[src/rtl/uart_rx_frame_ctrl.sv]
// UART receiver frame controller on a x4-oversample baud clock with a 4-phase output handshake.
// Define UART_RX_FRAME_CTRL_PARITY_EN to add a parity bit between the data bits and the stop bit.
module uart_rx_frame_ctrl (
  input  logic       b_bd_clock,
  input  logic       inRESET,
  input  logic       iEN,
  input  logic       iRXD,
  input  logic       iPARITY_ODD,
  input  logic       iACK,
  output logic       oREQ,
  output logic [7:0] oDATA,
  output logic       oFERR,
  output logic       oPERR,
  output logic       oOVERRUN,
  output logic       oBREAK
);

  typedef enum logic [2:0] {
    IDLE       = 3'd0,
    START      = 3'd1,
    DATA       = 3'd2,
`ifdef UART_RX_FRAME_CTRL_PARITY_EN
    PARITY     = 3'd3,
`endif
    STOP       = 3'd4,
    BREAK_WAIT = 3'd5
  } state_e;

  state_e     state_q, state_d;
  logic [1:0] cnt_q, cnt_d;
  logic [2:0] bit_q, bit_d;
  logic [7:0] buf_q, buf_d;
  logic       req_q, req_d;
  logic [7:0] data_q, data_d;
  logic       ferr_q, ferr_d;
  logic       ovr_q, ovr_d;
  logic       brk_q, brk_d;
  logic       deliver, dlv_ferr;
`ifdef UART_RX_FRAME_CTRL_PARITY_EN
  logic       perr_q, perr_d;
  logic       operr_q, operr_d;
`else
  logic       unused_parity_odd;
  assign unused_parity_odd = iPARITY_ODD;
`endif

  always_comb begin
    state_d  = state_q;
    cnt_d    = cnt_q + 2'd1;
    bit_d    = bit_q;
    buf_d    = buf_q;
    brk_d    = brk_q;
    deliver  = 1'b0;
    dlv_ferr = 1'b0;
`ifdef UART_RX_FRAME_CTRL_PARITY_EN
    perr_d   = perr_q;
`endif
    case (state_q)
      IDLE: begin
        cnt_d = 2'd0;
        if (iEN && !iRXD) begin
          state_d = START;
`ifdef UART_RX_FRAME_CTRL_PARITY_EN
          perr_d  = 1'b0;
`endif
        end
      end
      START: begin
        if (cnt_q == 2'd1 && iRXD) begin
          state_d = IDLE;
          cnt_d   = 2'd0;
        end else if (cnt_q == 2'd3) begin
          state_d = DATA;
          bit_d   = 3'd0;
        end
      end
      DATA: begin
        if (cnt_q == 2'd1) buf_d = {iRXD, buf_q[7:1]};
        if (cnt_q == 2'd3) begin
          bit_d = bit_q + 3'd1;
`ifdef UART_RX_FRAME_CTRL_PARITY_EN
          if (bit_q == 3'd7) state_d = PARITY;
`else
          if (bit_q == 3'd7) state_d = STOP;
`endif
        end
      end
`ifdef UART_RX_FRAME_CTRL_PARITY_EN
      PARITY: begin
        if (cnt_q == 2'd1) perr_d = ((^buf_q) ^ iRXD) != iPARITY_ODD;
        if (cnt_q == 2'd3) state_d = STOP;
      end
`endif
      STOP: begin
        if (cnt_q == 2'd1) begin
          cnt_d = 2'd0;
          // An all-zero byte with a low stop bit is a break, not a framing error
          if (!iRXD && buf_q == 8'h00) begin
            state_d = BREAK_WAIT;
            brk_d   = 1'b1;
          end else begin
            state_d  = IDLE;
            deliver  = 1'b1;
            dlv_ferr = !iRXD;
          end
        end
      end
      BREAK_WAIT: begin
        cnt_d = 2'd0;
        if (iRXD) begin
          state_d = IDLE;
          brk_d   = 1'b0;
        end
      end
      default: begin
        state_d = IDLE;
        cnt_d   = 2'd0;
      end
    endcase

    if (!iEN && state_q != IDLE) begin
      state_d = IDLE;
      cnt_d   = 2'd0;
      brk_d   = 1'b0;
      deliver = 1'b0;
    end
  end

  // Handshake side runs independently of the receive FSM; an ack and a dropped frame may coincide
  always_comb begin
    req_d  = req_q;
    data_d = data_q;
    ferr_d = ferr_q;
    ovr_d  = ovr_q;
`ifdef UART_RX_FRAME_CTRL_PARITY_EN
    operr_d = operr_q;
`endif
    if (req_q && iACK) req_d = 1'b0;
    if (deliver) begin
      if (req_q || iACK) begin
        ovr_d = 1'b1;
      end else begin
        req_d  = 1'b1;
        data_d = buf_q;
        ferr_d = dlv_ferr;
        ovr_d  = 1'b0;
`ifdef UART_RX_FRAME_CTRL_PARITY_EN
        operr_d = perr_q;
`endif
      end
    end
  end

  always_ff @(posedge b_bd_clock or negedge inRESET) begin
    if (!inRESET) begin
      state_q <= IDLE;
      cnt_q   <= 2'd0;
      bit_q   <= 3'd0;
      buf_q   <= 8'h00;
      req_q   <= 1'b0;
      data_q  <= 8'h00;
      ferr_q  <= 1'b0;
      ovr_q   <= 1'b0;
      brk_q   <= 1'b0;
`ifdef UART_RX_FRAME_CTRL_PARITY_EN
      perr_q  <= 1'b0;
      operr_q <= 1'b0;
`endif
    end else begin
      state_q <= state_d;
      cnt_q   <= cnt_d;
      bit_q   <= bit_d;
      buf_q   <= buf_d;
      req_q   <= req_d;
      data_q  <= data_d;
      ferr_q  <= ferr_d;
      ovr_q   <= ovr_d;
      brk_q   <= brk_d;
`ifdef UART_RX_FRAME_CTRL_PARITY_EN
      perr_q  <= perr_d;
      operr_q <= operr_d;
`endif
    end
  end

  assign oREQ     = req_q;
  assign oDATA    = data_q;
  assign oFERR    = ferr_q;
  assign oOVERRUN = ovr_q;
  assign oBREAK   = brk_q;
`ifdef UART_RX_FRAME_CTRL_PARITY_EN
  assign oPERR    = operr_q;
`else
  assign oPERR    = 1'b0;
`endif

endmodule

[config.mk]
export PLATFORM = ihp-sg13g2
export DESIGN_NAME = uart_rx_frame_ctrl
export DESIGN_NICKNAME = d
export VERILOG_FILES = /design/src/rtl/uart_rx_frame_ctrl.sv
export SDC_FILE = /design/constraint.sdc
export NUM_CORES = 1
export LEC_CHECK = 0
export ABC_AREA = 1
export BUFFER_PORTS_ARGS = -buffer_cell sg13g2_buf_4
export CORE_MARGIN = 22
export CORE_UTILIZATION = 45
export DETAILED_ROUTE_END_ITERATION = 12
export GPL_TIMING_DRIVEN = 0
export PLACE_DENSITY = 0.69
export SLEW_MARGIN = 20
export SYNTH_ARGS = -nofsm -noshare
export SYNTH_HDL_FRONTEND = slang
export SYNTH_SLANG_ARGS = --single-unit
[constraint.sdc]
create_clock -name b_bd_clock -period 1.49 [get_ports b_bd_clock]
set_clock_uncertainty 0.1 [all_clocks]
set_input_delay 0 -clock b_bd_clock [delete_from_list [all_inputs] [get_ports b_bd_clock]]
set_output_delay 0 -clock b_bd_clock [all_outputs]
set_load 0.03 [all_outputs]
# Word level (Yosys, flattened, before mapping)
# Index checks and enable logic that the tools add are counted.
[totals] register_bits=28 inputBits=6 out_inout_bits=13 wordCells=81
[op_classes] n_addsub=2 eq_ne=17 muxes=34 bitwise_logic=1 reduce_logical=18
[op_table] cell="two-way mux 3 bit" n=12
[op_table] cell="inequality test 3 bit, second input constant" n=6
[op_table] cell="two-way mux 1 bit" n=15
[op_table] cell="one-hot mux 3 bit (5 select lines)" n=1
[op_table] cell="equality test 3 bit, second input constant" n=3
[op_table] cell="logical NOT 8 bit" n=1
[op_table] cell="AND reduction 4 bit" n=2
[op_table] cell="two-way mux 2 bit" n=3
[op_table] cell="inequality test 2 bit, second input constant" n=3
[op_table] cell="one-hot mux 2 bit (3 select lines)" n=1
[op_table] cell="one-hot mux 3 bit (2 select lines)" n=1
[op_table] cell="AND reduction 6 bit" n=1
[op_table] cell="nonzero test 3 bit" n=2
[op_table] cell="logical AND 1 bit" n=5
[op_table] cell="inequality test 4 bit, second input constant" n=1
[op_table] cell="AND reduction 2 bit" n=2
[op_table] cell="adder 3 x 1 -> 3 bit, second input constant" n=1
[op_table] cell="equality test 3 x 1 -> 1 bit, second input constant" n=1
[op_table] cell="equality test 3 x 2 -> 1 bit, second input constant" n=1
[op_table] cell="logical NOT 3 bit" n=1
[op_table] cell="adder 2 x 1 -> 2 bit, second input constant" n=1
[op_table] cell="equality test 2 x 1 -> 1 bit, second input constant" n=1
[op_table] cell="equality test 2 bit, second input constant" n=1
[op_table] cell="logical NOT 1 bit" n=2
[op_table] cell="4 further kinds" n=4

# Logic depth before layout (Yosys ltp)
# Gate-level depths: netlist of run 1.
[depth] word_depth=7 depth_mapped=10 ltp_nobuf=9

# Least setup slack after synthesis of run 1
# Ideal clock, no wire load.
[synth_path] kind="flip-flop to flip-flop" startpoint="reg state_q[0]" endpoint="reg ferr_q, in the netlist oFERR" setup_ps=117 arrival_ps=819 required_time_ps=1273 path_slack_ps=454 stages_incl_launch_ff=11 path_buffers=1 period_less_slack_ps=1036 cell_sequence="dfrbpq_1 nor2_2 nand2_2 inv_2 nand2_2 nor2_2 nand2_2 nor2b_2 buf_8 nand2_2 nand2_1"
[synth_between] elab_chain_len=4 word_cells_on_any_way=7 classes_between="eq/ne (1); mux (3); reduce/logical (3)"
[synth_rtl] element="start: declaration" line="29" text="state_e state_q, state_d;"
[synth_rtl] element="start signal: assignment" line="170" text="state_q <= state_d;"
[synth_rtl] element="equality test 3 bit / nonzero test 3 bit (equally long branches)" line="58, 121"
[synth_rtl] element="two-way mux 1 bit / logical AND 1 bit (equally long branches)" line="58, 121"
[synth_rtl] element="two-way mux 1 bit" line="121" text="if (!iEN && state_q != IDLE) begin"
[synth_rtl] element="AND reduction 2 bit (no source line)"
[synth_rtl] element="end signal: assignment" line="176" text="ferr_q <= ferr_d;"
[synth_rtl] element="end: declaration" line="35" text="logic ferr_q, ferr_d;"
# Parallel ways exist; a longest one is shown, timed or not.
# A chain may end at the register's enable or synchronous reset.

# Worst setup path in the final report of run 1
[layout_path] startpoint="in iRXD" endpoint="reg req_q, in the netlist oREQ"
[layout_between] elab_chain_len=7
[layout_rtl] element="start: declaration" line="7" text="input logic iRXD,"
[layout_rtl] element="logical NOT 1 bit" line="98" text="if (!iRXD && buf_q == 8'h00) begin"
[layout_rtl] element="logical AND 1 bit" line="98"
[layout_rtl] element="two-way mux 1 bit" line="98"
[layout_rtl] element="two-way mux 1 bit" line="95" text="if (cnt_q == 2'd1) begin"
[layout_rtl] element="two-way mux 1 bit" line="58" text="case (state_q)"
[layout_rtl] element="two-way mux 1 bit" line="121"
[layout_rtl] element="two-way mux 1 bit" line="139" text="if (deliver) begin"
[layout_rtl] element="via req_d" line="33" text="logic req_q, req_d;"
[layout_rtl] element="end signal: assignment" line="174" text="req_q <= req_d;"
[layout_rtl] element="end: declaration" line="33"
# The timed path passes the listed nets, and every way through them passes these cells.

==> run_results.csv, run 1 <==
group,metric,value,unit
setup_path,crit_slowest_cell,"dlygate4sd3_1",
timing,drv_slew,0,
logic_synthesis,syn-num-nets,195,
logic_synthesis,ys_seq_area_frac,0.512,
power_and_ir_drop,p_total,2.30,mW
global_route,grt_pass1_wl,7370,um
cells_and_area,design_area,3130,um^2
detailed_routing,postRouteAntennaNets,0,
clock_tree,cts_made_buffers,5,
timing,timing.final.crit_period,1380,ps
logic_synthesis,netlist_top_cells_area,"dfrbpq_1 51%, nand2_1 14%, nor2_1 8.9%",
logic_synthesis,yosysTopAreaCellShare,0.512,
timing,drv_fanout,0,
cells_and_area,seq_area,1370,um^2
floorplan,io_pins,19,
timing,setup-tns-final,0,ps
floorplan,start_util,0.461,
placement,gp_congestion,0.484,
placement,detailed_place.area,2970,um^2
setup_path,critical_path.max_fanout,5,
logic_synthesis,syn_inst,189,
global_route,grt_pass1_vias,1301,
clock_tree,root_buffer,"buf_4",
job,drv_cap,0,
setup_path,startpoint_type,"primary input",
floorplan,nWellTaps,0,
cells_and_area,nets,232,
floorplan,die_h,121,um
logic_synthesis,synth-xor-area-share,0,
setup_path,slowest_delay,380,ps
placement,hpwl,3560,um
detailed_routing,routed_wl,4600,um
logic_synthesis,synthSimpleGateAreaFrac,0.371,
setup_path,worstSetupEndpointType,"flip-flop",
timing,rsz0062_at_grt,"no",
power_and_ir_drop,p_leak,181,nW
placement,place.detailed.instances,213,
cells_and_area,nFillCells,337,
clock_tree,clock_sinks,28,
global_route,grt_max_degree,9,
clock_tree,clk_latency,190,ps
clock_tree,cts_tree,"built",
clock_tree,ctsHtreeMaxLevel,2,
floorplan,dieArea,14700,um^2
logic_synthesis,yosysUniqueCellTypes,22,
timing,setup_viol,0,
floorplan,rows,20,
cells_and_area,stdcell_count,224,
timing,hold_ws,25.3,ps
detailed_routing,num_vias,1307,
global_route,grt_use_total,0.0451,
detailed_routing,drtIter0Drc,69,
cells_and_area,multi_input_area,1150,um^2
timing,fin_ws,111,ps
logic_synthesis,yosys-top-cells-count,"50 x nand2_1, 33 x nor2_1, 28 x dfrbpq_1, 18 x inv_1, 13 x nand2_2",
placement,post-place-ws,98.2,ps
status,outcome,"completed",
logic_synthesis,synth_ff_type,"dfrbpq_1",
logic_synthesis,muxShareOfSynthArea,0.00678,
global_route,grt_overflow_total,0,
min_path,hold_class,"in2async",
timing,min_period_over_period,0.926,
logic_synthesis,synth_comb_area_leader,"simple AND/OR/NAND/NOR gates",
detailed_routing,viasPerCell,5.83,
cells_and_area,num_antenna_cells,0,
setup_path,worstPathCellList,"dlygate4sd3_1 -> buf_4 -> nor2_1 -> nand3_1 -> nor2b_1 -> nor2_2 -> nand2_2 -> a21oi_1 -> dlygate4sd3_1",
clock_tree,path_clk_slew,50,ps
logic_synthesis,yosysMostFrequentCell,"nand2_1",
setup_path,worst-path-buf-inv,3,
setup_path,crit_family,"buffers and inverters",
timing,hold_viol,0,
logic_synthesis,avgSynthCellArea,14.2,um^2
detailed_routing,wl_per_cell,20.5,um
global_route,grt_antenna_before_repair,0,
floorplan,coreArea,5810,um^2
clock_tree,clockBufferDepth,2,
setup_path,crit_required,1470,ps
floorplan,fp.dieW,121,um
cells_and_area,drive_gt1_frac,0.192,
power_and_ir_drop,irDropWorstVdd,9.90,mV
placement,io_buffers,16,
setup_path,crit_top_cell,"dlygate4sd3_1",
logic_synthesis,yosys_register_bits,28,
logic_synthesis,synth_compound_area_frac,0.0474,
timing,slew_headroom,0.876,
setup_path,cp.arrival,1360,ps
power_and_ir_drop,p_per_area,735,nW/um^2
cells_and_area,post-route-util,0.539,
timing,tightest_slew,310,ps
detailed_routing,post-route-drc-count,0,
cells_and_area,area_growth,16.9,%
logic_synthesis,synth.cell_area,2680,um^2
detailed_routing,firstDrtPassIters,4,
setup_path,criticalPathCategory,"in2reg",
logic_synthesis,yosys_warnings,1,
logic_synthesis,yosysTopAreaCell,"dfrbpq_1",
timing,fmax,725,MHz
## sequential cells by signal, summed over array words and instances (netlist names)
signal and cells:
oREQ 1, oBREAK 1, oDATA 8, oOVERRUN 1, cnt_q 2, state_q 3
oFERR 1, buf_q 8, bit_q 3
## cell usage in the layout (no fill, tap or decap)
master	Yosys	layout
a21oi_1	9	9
nor4_1	2	2
nor3_1	5	4
inv_1	18	18
tielo	1	1
buf_2	1	2
nand3_1	10	10
dfrbpq_1	28	28
nand2_2	13	13
buf_1	1	10
nand4_1	2	2
inv_2	1	1
nor2b_2	1	1
o21ai_1	5	5
buf_8	1	1
mux2_1	1	1
buf_4	1	22
nor2_2	2	2
dlygate4sd3_1	0	4
nor2_1	33	33
nand2_1	50	50
nor3_2	0	1
nand2b_1	1	1
nor2b_1	3	3
## per-layer routing
| metal | up-vias | wire (um) | share of wire | track usage |
|---|---|---|---|---|
| Metal1 | 685 | - | - | - |
| Metal2 | 579 | 2400 | 0.52 | 0.119 |
| Metal5 | - | 0 | 0 | 0 |
| Metal4 | 0 | 202 | 0.044 | 0 |
| Metal3 | 43 | 1990 | 0.43 | 0.0683 |
## path summary, 6_finish.rpt
path	start	to	slack [ps]	cells past startpoint
hold reg to reg	oDATA[7]	oDATA[7]	200	2
hold / removal	inRESET	buf_q[1]	30	2
setup / recovery	iRXD	oREQ	110	9
setup reg to reg	state_q[1]	oREQ	130	8
max in group asynchronous	inRESET	oDATA[7]	700	4
min in group b_bd_clock	oDATA[7]	oDATA[7]	200	2
## cells by family after synthesis
kind of cell	Yosys count
AO/OA/AOI/OAI	14
buffers and inverters	23
flip-flops	28
multiplexers	1
other	1
AND/OR/NAND/NOR	122
## area by class of cell
cell class,count,share of cell area
flip-flops and latches,28,0.438
repair buffers,30,0.119
plain buffers,4,0.0174
clock buffers,5,0.0232
multi-input cells,137,0.366
tie cells,1,0.00232
inverters,19,0.0336
## report_power, final
part	switching (mW)	total [mW]	internal [mW]
logic	0.371	0.619	0.248
registers	0.118	1.41	1.29
clock network	0.151	0.275	0.124
## repair_timing
action                     4_1_cts  5_1_grt
hold buffers                     4        0
setup buffers                    0        2
gates resized for setup          0        2
setup endpoints to repair        0        9
hold endpoints to repair         4        0
Note: power is estimated with default switching activity, not from simulation.
==> inputs of run 2 (changes only) <==
--- a/config.mk
+++ b/config.mk
@@ -12,6 +12,7 @@
 export DETAILED_ROUTE_END_ITERATION = 12
 export GPL_TIMING_DRIVEN = 0
 export PLACE_DENSITY = 0.69
+export RECOVER_POWER = 100
 export SLEW_MARGIN = 20
 export SYNTH_ARGS = -nofsm -noshare
 export SYNTH_HDL_FRONTEND = slang
==> run 2 against run 1 <==
Effect of this change:
- sequential cell count did not move
- final cell count unchanged
- first-iteration DRC count is 10% lower
- core utilization down 2.0 points
- sequential share of layout area increased by 1.7 points
- combinational power down 5.3%
- maximum frequency up 0.33%
- global-route usage unchanged
==> run_results.csv, run 2 (synthesized netlist as in run 1, its figures left out) <==
group,metric,value,unit
cells_and_area,design_area,3010,um^2
timing,hold_viol,0,
setup_path,crit_required,1470,ps
timing,drv_fanout,0,
floorplan,start_util,0.461,
setup_path,worstSetupEndpointType,"flip-flop",
floorplan,fp.dieW,121,um
detailed_routing,firstDrtPassIters,4,
setup_path,criticalPathCategory,"in2reg",
cells_and_area,nFillCells,351,
placement,detailed_place.area,2970,um^2
timing,rsz0062_at_grt,"no",
placement,hpwl,3560,um
setup_path,critical_path.max_fanout,5,
power_and_ir_drop,p_total,2.26,mW
detailed_routing,routed_wl,4570,um
global_route,grt_use_total,0.0451,
power_and_ir_drop,p_per_area,750,nW/um^2
status,outcome,"completed",
setup_path,startpoint_type,"primary input",
cells_and_area,final_cell_mix,"54 x nand2_1, 33 x nor2_1, 28 x dfrbpq_1",
detailed_routing,num_vias,1296,
job,drv_cap,0,
clock_tree,clock_sinks,28,
clock_tree,path_clk_slew,50,ps
timing,timing.final.crit_period,1370,ps
clock_tree,cts_made_buffers,5,
detailed_routing,drtIter0Drc,62,
detailed_routing,post-route-drc-count,0,
timing,setup-tns-final,0,ps
cells_and_area,final_common_cell,"nand2_1",
global_route,grt_max_degree,9,
min_path,hold_class,"in2async",
global_route,grt_pass1_wl,7370,um
timing,fmax,728,MHz
global_route,grt_pass1_vias,1301,
floorplan,die_h,121,um
clock_tree,clk_latency,190,ps
floorplan,dieArea,14700,um^2
cells_and_area,num_antenna_cells,0,
clock_tree,ctsHtreeMaxLevel,2,
placement,gp_congestion,0.484,
cells_and_area,drive_gt1_frac,0.112,
setup_path,cp.arrival,1350,ps
timing,setup_viol,0,
global_route,grt_antenna_before_repair,0,
cells_and_area,nets,232,
power_and_ir_drop,irDropWorstVdd,9.93,mV
floorplan,io_pins,19,
timing,drv_slew,0,
timing,tightest_slew,286,ps
clock_tree,clockBufferDepth,2,
setup_path,reg2reg_depth,8,
global_route,grt_overflow_total,0,
detailed_routing,postRouteAntennaNets,0,
power_and_ir_drop,p_leak,184,nW
clock_tree,cts_tree,"built",
floorplan,rows,20,
timing,min_period_over_period,0.923,
clock_tree,root_buffer,"buf_4",
cells_and_area,stdcell_count,224,
cells_and_area,seq_area,1370,um^2
floorplan,nWellTaps,0,
placement,place.detailed.instances,213,
detailed_routing,wl_per_cell,20.4,um
cells_and_area,area_growth,12.5,%
floorplan,coreArea,5810,um^2
placement,io_buffers,16,
cells_and_area,multi_input_area,1130,um^2
timing,slew_headroom,0.886,
detailed_routing,viasPerCell,5.79,
==> run 2: cell count changes in the layout (fill, tap and decap cells not counted) <==
cell / before / now
nand2_2: 13 / 9
nand2_1: 50 / 54
buf_8: 1 / 0
buf_4: 22 / 9
buf_1: 10 / 23
dlygate4sd2_1: 0 / 1
==> run 2: layout make-up <==
cell class | count | area share
Sequential cell | 28 | 0.455
Multi-Input combinational cell | 137 | 0.376
Timing Repair Buffer | 30 | 0.0946
Inverter | 19 | 0.0349
Clock buffer | 5 | 0.0241
Buffer | 4 | 0.0127
Tie cell | 1 | 0.00241
==> run 2: repair_timing <==
item,in CTS,in global routing
hold buffers,4,0
hold endpoints to repair,4,0
resized for setup,0,2
setup buffers,0,2
setup endpoints to repair,0,9
==> run 2: through the flow <==
stage | hold WS (ps) | util | setup slack, ps
2_1_floorplan | -47.3 | - | 454
3_3_place_gp | 30.5 | 0.501 | 334
3_5_place_dp | 32.8 | 0.511 | 98.2
4_1_cts | 25.9 | 0.535 | 68.8
5_1_grt | 140 | 0.519 | 11.3
6_report | 134 | 0.519 | 115
==> run 2: worst max-delay path: stages <==
cell and delay [ps]:
dlygate4sd3_1 380, buf_4 100, nor2_1 100, nand3_1 110, nor2b_1 120, nor2_2 70, nand2_2 50, a21oi_1 60
dlygate4sd3_1 380
==> run 2: worst paths after layout <==
path	start	endpoint	slack, ps
min reg2reg	oBREAK	oBREAK	200
max in group asynchronous	inRESET	oDATA[5]	600
max reg2reg	state_q[1]	oREQ	130
min in group b_bd_clock	oBREAK	oBREAK	200
max	iRXD	oREQ	120
min	inRESET	buf_q[1]	130
==> run 2: per-layer routing <==
| layer | vias up | global-route usage | wire (um) |
|---|---|---|---|
| Metal3 | 38 | 0.0683 | 2000 |
| Metal2 | 575 | 0.119 | 2390 |
| Metal1 | 683 | - | - |
| Metal4 | 0 | 0 | 181 |
| Metal5 | - | 0 | 0 |
==> run 2: power by group <==
part	internal [mW]	switching (mW)
clock	0.124	0.151
sequential	1.29	0.110
combinational	0.219	0.368
total	1.63	0.629
==> inputs of run 3 (changes only) <==
==> constraint.sdc (replaced) <==
create_clock -name b_bd_clock -period 1.49 [get_ports b_bd_clock]
set_clock_uncertainty 0.1 [all_clocks]
set_input_delay 0.0745 -clock b_bd_clock [delete_from_list [all_inputs] [get_ports b_bd_clock]]
set_output_delay 0.0745 -clock b_bd_clock [all_outputs]
set_load 0.03 [all_outputs]
==> run 3 against run 2 <==
Effect of this change:
- register-to-register slack lost 20 ps
- critical endpoint is now buf_q[7]
- largest power group unchanged
- clock power about the same
- combinational power shrank 3%
==> run_results.csv, run 3 (synthesized netlist as in run 1, its figures left out) <==
group,metric,value,unit
timing,fmax,726,MHz
detailed_routing,post-route-drc-count,0,
clock_tree,clock_sinks,28,
cells_and_area,final_cell_mix,"51 x nand2_1, 33 x nor2_1, 28 x dfrbpq_1",
timing,tightest_slew,293,ps
placement,hpwl,3560,um
global_route,grt_overflow_total,0,
timing,min_period_over_period,0.925,
timing,hold_viol,0,
detailed_routing,dr_wl_metal4,194,um
setup_path,startpoint_type,"flip-flop",
detailed_routing,viasPerCell,5.87,
setup_path,critical_path.max_fanout,8,
status,outcome,"completed",
cells_and_area,nFillCells,350,
floorplan,io_pins,19,
cells_and_area,area_growth,10.8,%
cells_and_area,design_area,2970,um^2
floorplan,die_h,121,um
detailed_routing,drtIter0Drc,60,
placement,io_buffers,16,
global_route,grt_pass1_wl,7290,um
setup_path,criticalPathCategory,"reg2reg",
cells_and_area,nets,227,
detailed_routing,firstDrtPassIters,4,
cells_and_area,num_antenna_cells,0,
detailed_routing,wl_metal2,2280,um
floorplan,fp.dieW,121,um
job,drv_cap,0,
clock_tree,cts_tree,"built",
global_route,grt_use_total,0.0445,
placement,detailed_place.area,2970,um^2
setup_path,worstSetupEndpointType,"flip-flop",
setup_path,crit_required,1450,ps
floorplan,rows,20,
clock_tree,clockBufferDepth,2,
timing,setup_viol,0,
global_route,grt_max_degree,9,
clock_tree,root_buffer,"buf_4",
timing,slew_headroom,0.883,
power_and_ir_drop,irDropWorstVdd,4.99,mV
global_route,grt_pass1_vias,1296,
timing,timing.final.crit_period,1380,ps
cells_and_area,multi_input_area,1140,um^2
clock_tree,cts_setup_buffers,0,
timing,drv_fanout,0,
clock_tree,ctsHtreeMaxLevel,2,
floorplan,dieArea,14700,um^2
timing,drv_slew,0,
detailed_routing,wl_per_cell,20.3,um
timing,rsz0062_at_grt,"no",
cells_and_area,post-route-util,0.511,
setup_path,cp.arrival,1340,ps
detailed_routing,postRouteAntennaNets,0,
detailed_routing,routed_wl,4450,um
timing,fin_ws,112,ps
floorplan,nWellTaps,0,
clock_tree,path_clk_slew,50,ps
cells_and_area,seq_area,1370,um^2
timing,setup-tns-final,0,ps
placement,place.detailed.instances,213,
power_and_ir_drop,p_leak,187,nW
floorplan,coreArea,5810,um^2
cells_and_area,final_common_cell,"nand2_1",
global_route,grt_antenna_before_repair,0,
cells_and_area,stdcell_count,219,
power_and_ir_drop,p_per_area,756,nW/um^2
floorplan,start_util,0.461,
cells_and_area,drive_gt1_frac,0.123,
placement,gp_congestion,0.484,
clock_tree,clk_latency,190,ps
detailed_routing,num_vias,1286,
placement,post-place-ws,98.2,ps
clock_tree,cts_made_buffers,5,
min_path,hold_class,"in2reg",
detailed_routing,routed-wl-metal3,1930,um
[run 3: changes by cell type in the layout (fill, tap and decap cells not counted), sizes merged]
cell,before,now
dlygate4sd3,4,1
buf,34,32
[run 3: layer usage]
layer | up-vias | part of all wire | track usage
Metal5 | - | 0.0094 | 0
Metal4 | 5 | 0.044 | 0
Metal3 | 42 | 0.43 | 0.0683
Metal2 | 566 | 0.51 | 0.116
Metal1 | 673 | - | -
[run 3: path summary, 6_finish.rpt]
path | from | endpoint | slack (ps) | cells past startpoint
worst max-delay path | state_q[0] | buf_q[7] | 110 | 7
worst min-delay path | iRXD | oFERR | 20 | 4
worst max register to register | state_q[0] | buf_q[7] | 110 | 7
worst min register to register | oOVERRUN | oOVERRUN | 200 | 2
max in group asynchronous | inRESET | oDATA[2] | 510 | 4
min in group asynchronous | inRESET | buf_q[1] | 220 | 2
[run 3: layout make-up]
class | instances | area share
tie cells | 1 | 0.00245
multi-input cells | 137 | 0.383
clock buffers | 5 | 0.0245
inverters | 19 | 0.0355
flip-flops and latches | 28 | 0.462
repair buffers | 25 | 0.0746
plain buffers | 4 | 0.0177
[run 3: timing repair]
item	4_1_cts	5_1_grt
hold buffers	1	0
setup endpoints to repair	0	8
resized for setup	0	1
hold endpoints to repair	1	0
[run 3: power by group]
part | internal (mW) | switching (mW) | total, mW
clock | 0.124 | 0.151 | 0.275
combinational | 0.205 | 0.363 | 0.568
sequential | 1.29 | 0.112 | 1.40
total | 1.62 | 0.626 | 2.24
[run 3: metrics by stage]
stage	hold slack, ps	power, mW
2_1_floorplan	27.2	1.81
3_3_place_gp	105	1.98
3_5_place_dp	107	2.01
4_1_cts	8.16	2.29
5_1_grt	19.9	2.36
6_report	15.9	2.24
[run 3: worst max-delay path, cell delays in order (launching register included)]
cell,delay [ps]
dfrbpq_1,230
nor2_1,130
nand2_1,150
inv_1,150
nand2_2,130
buf_4,110
buf_1,130
o21ai_1,110
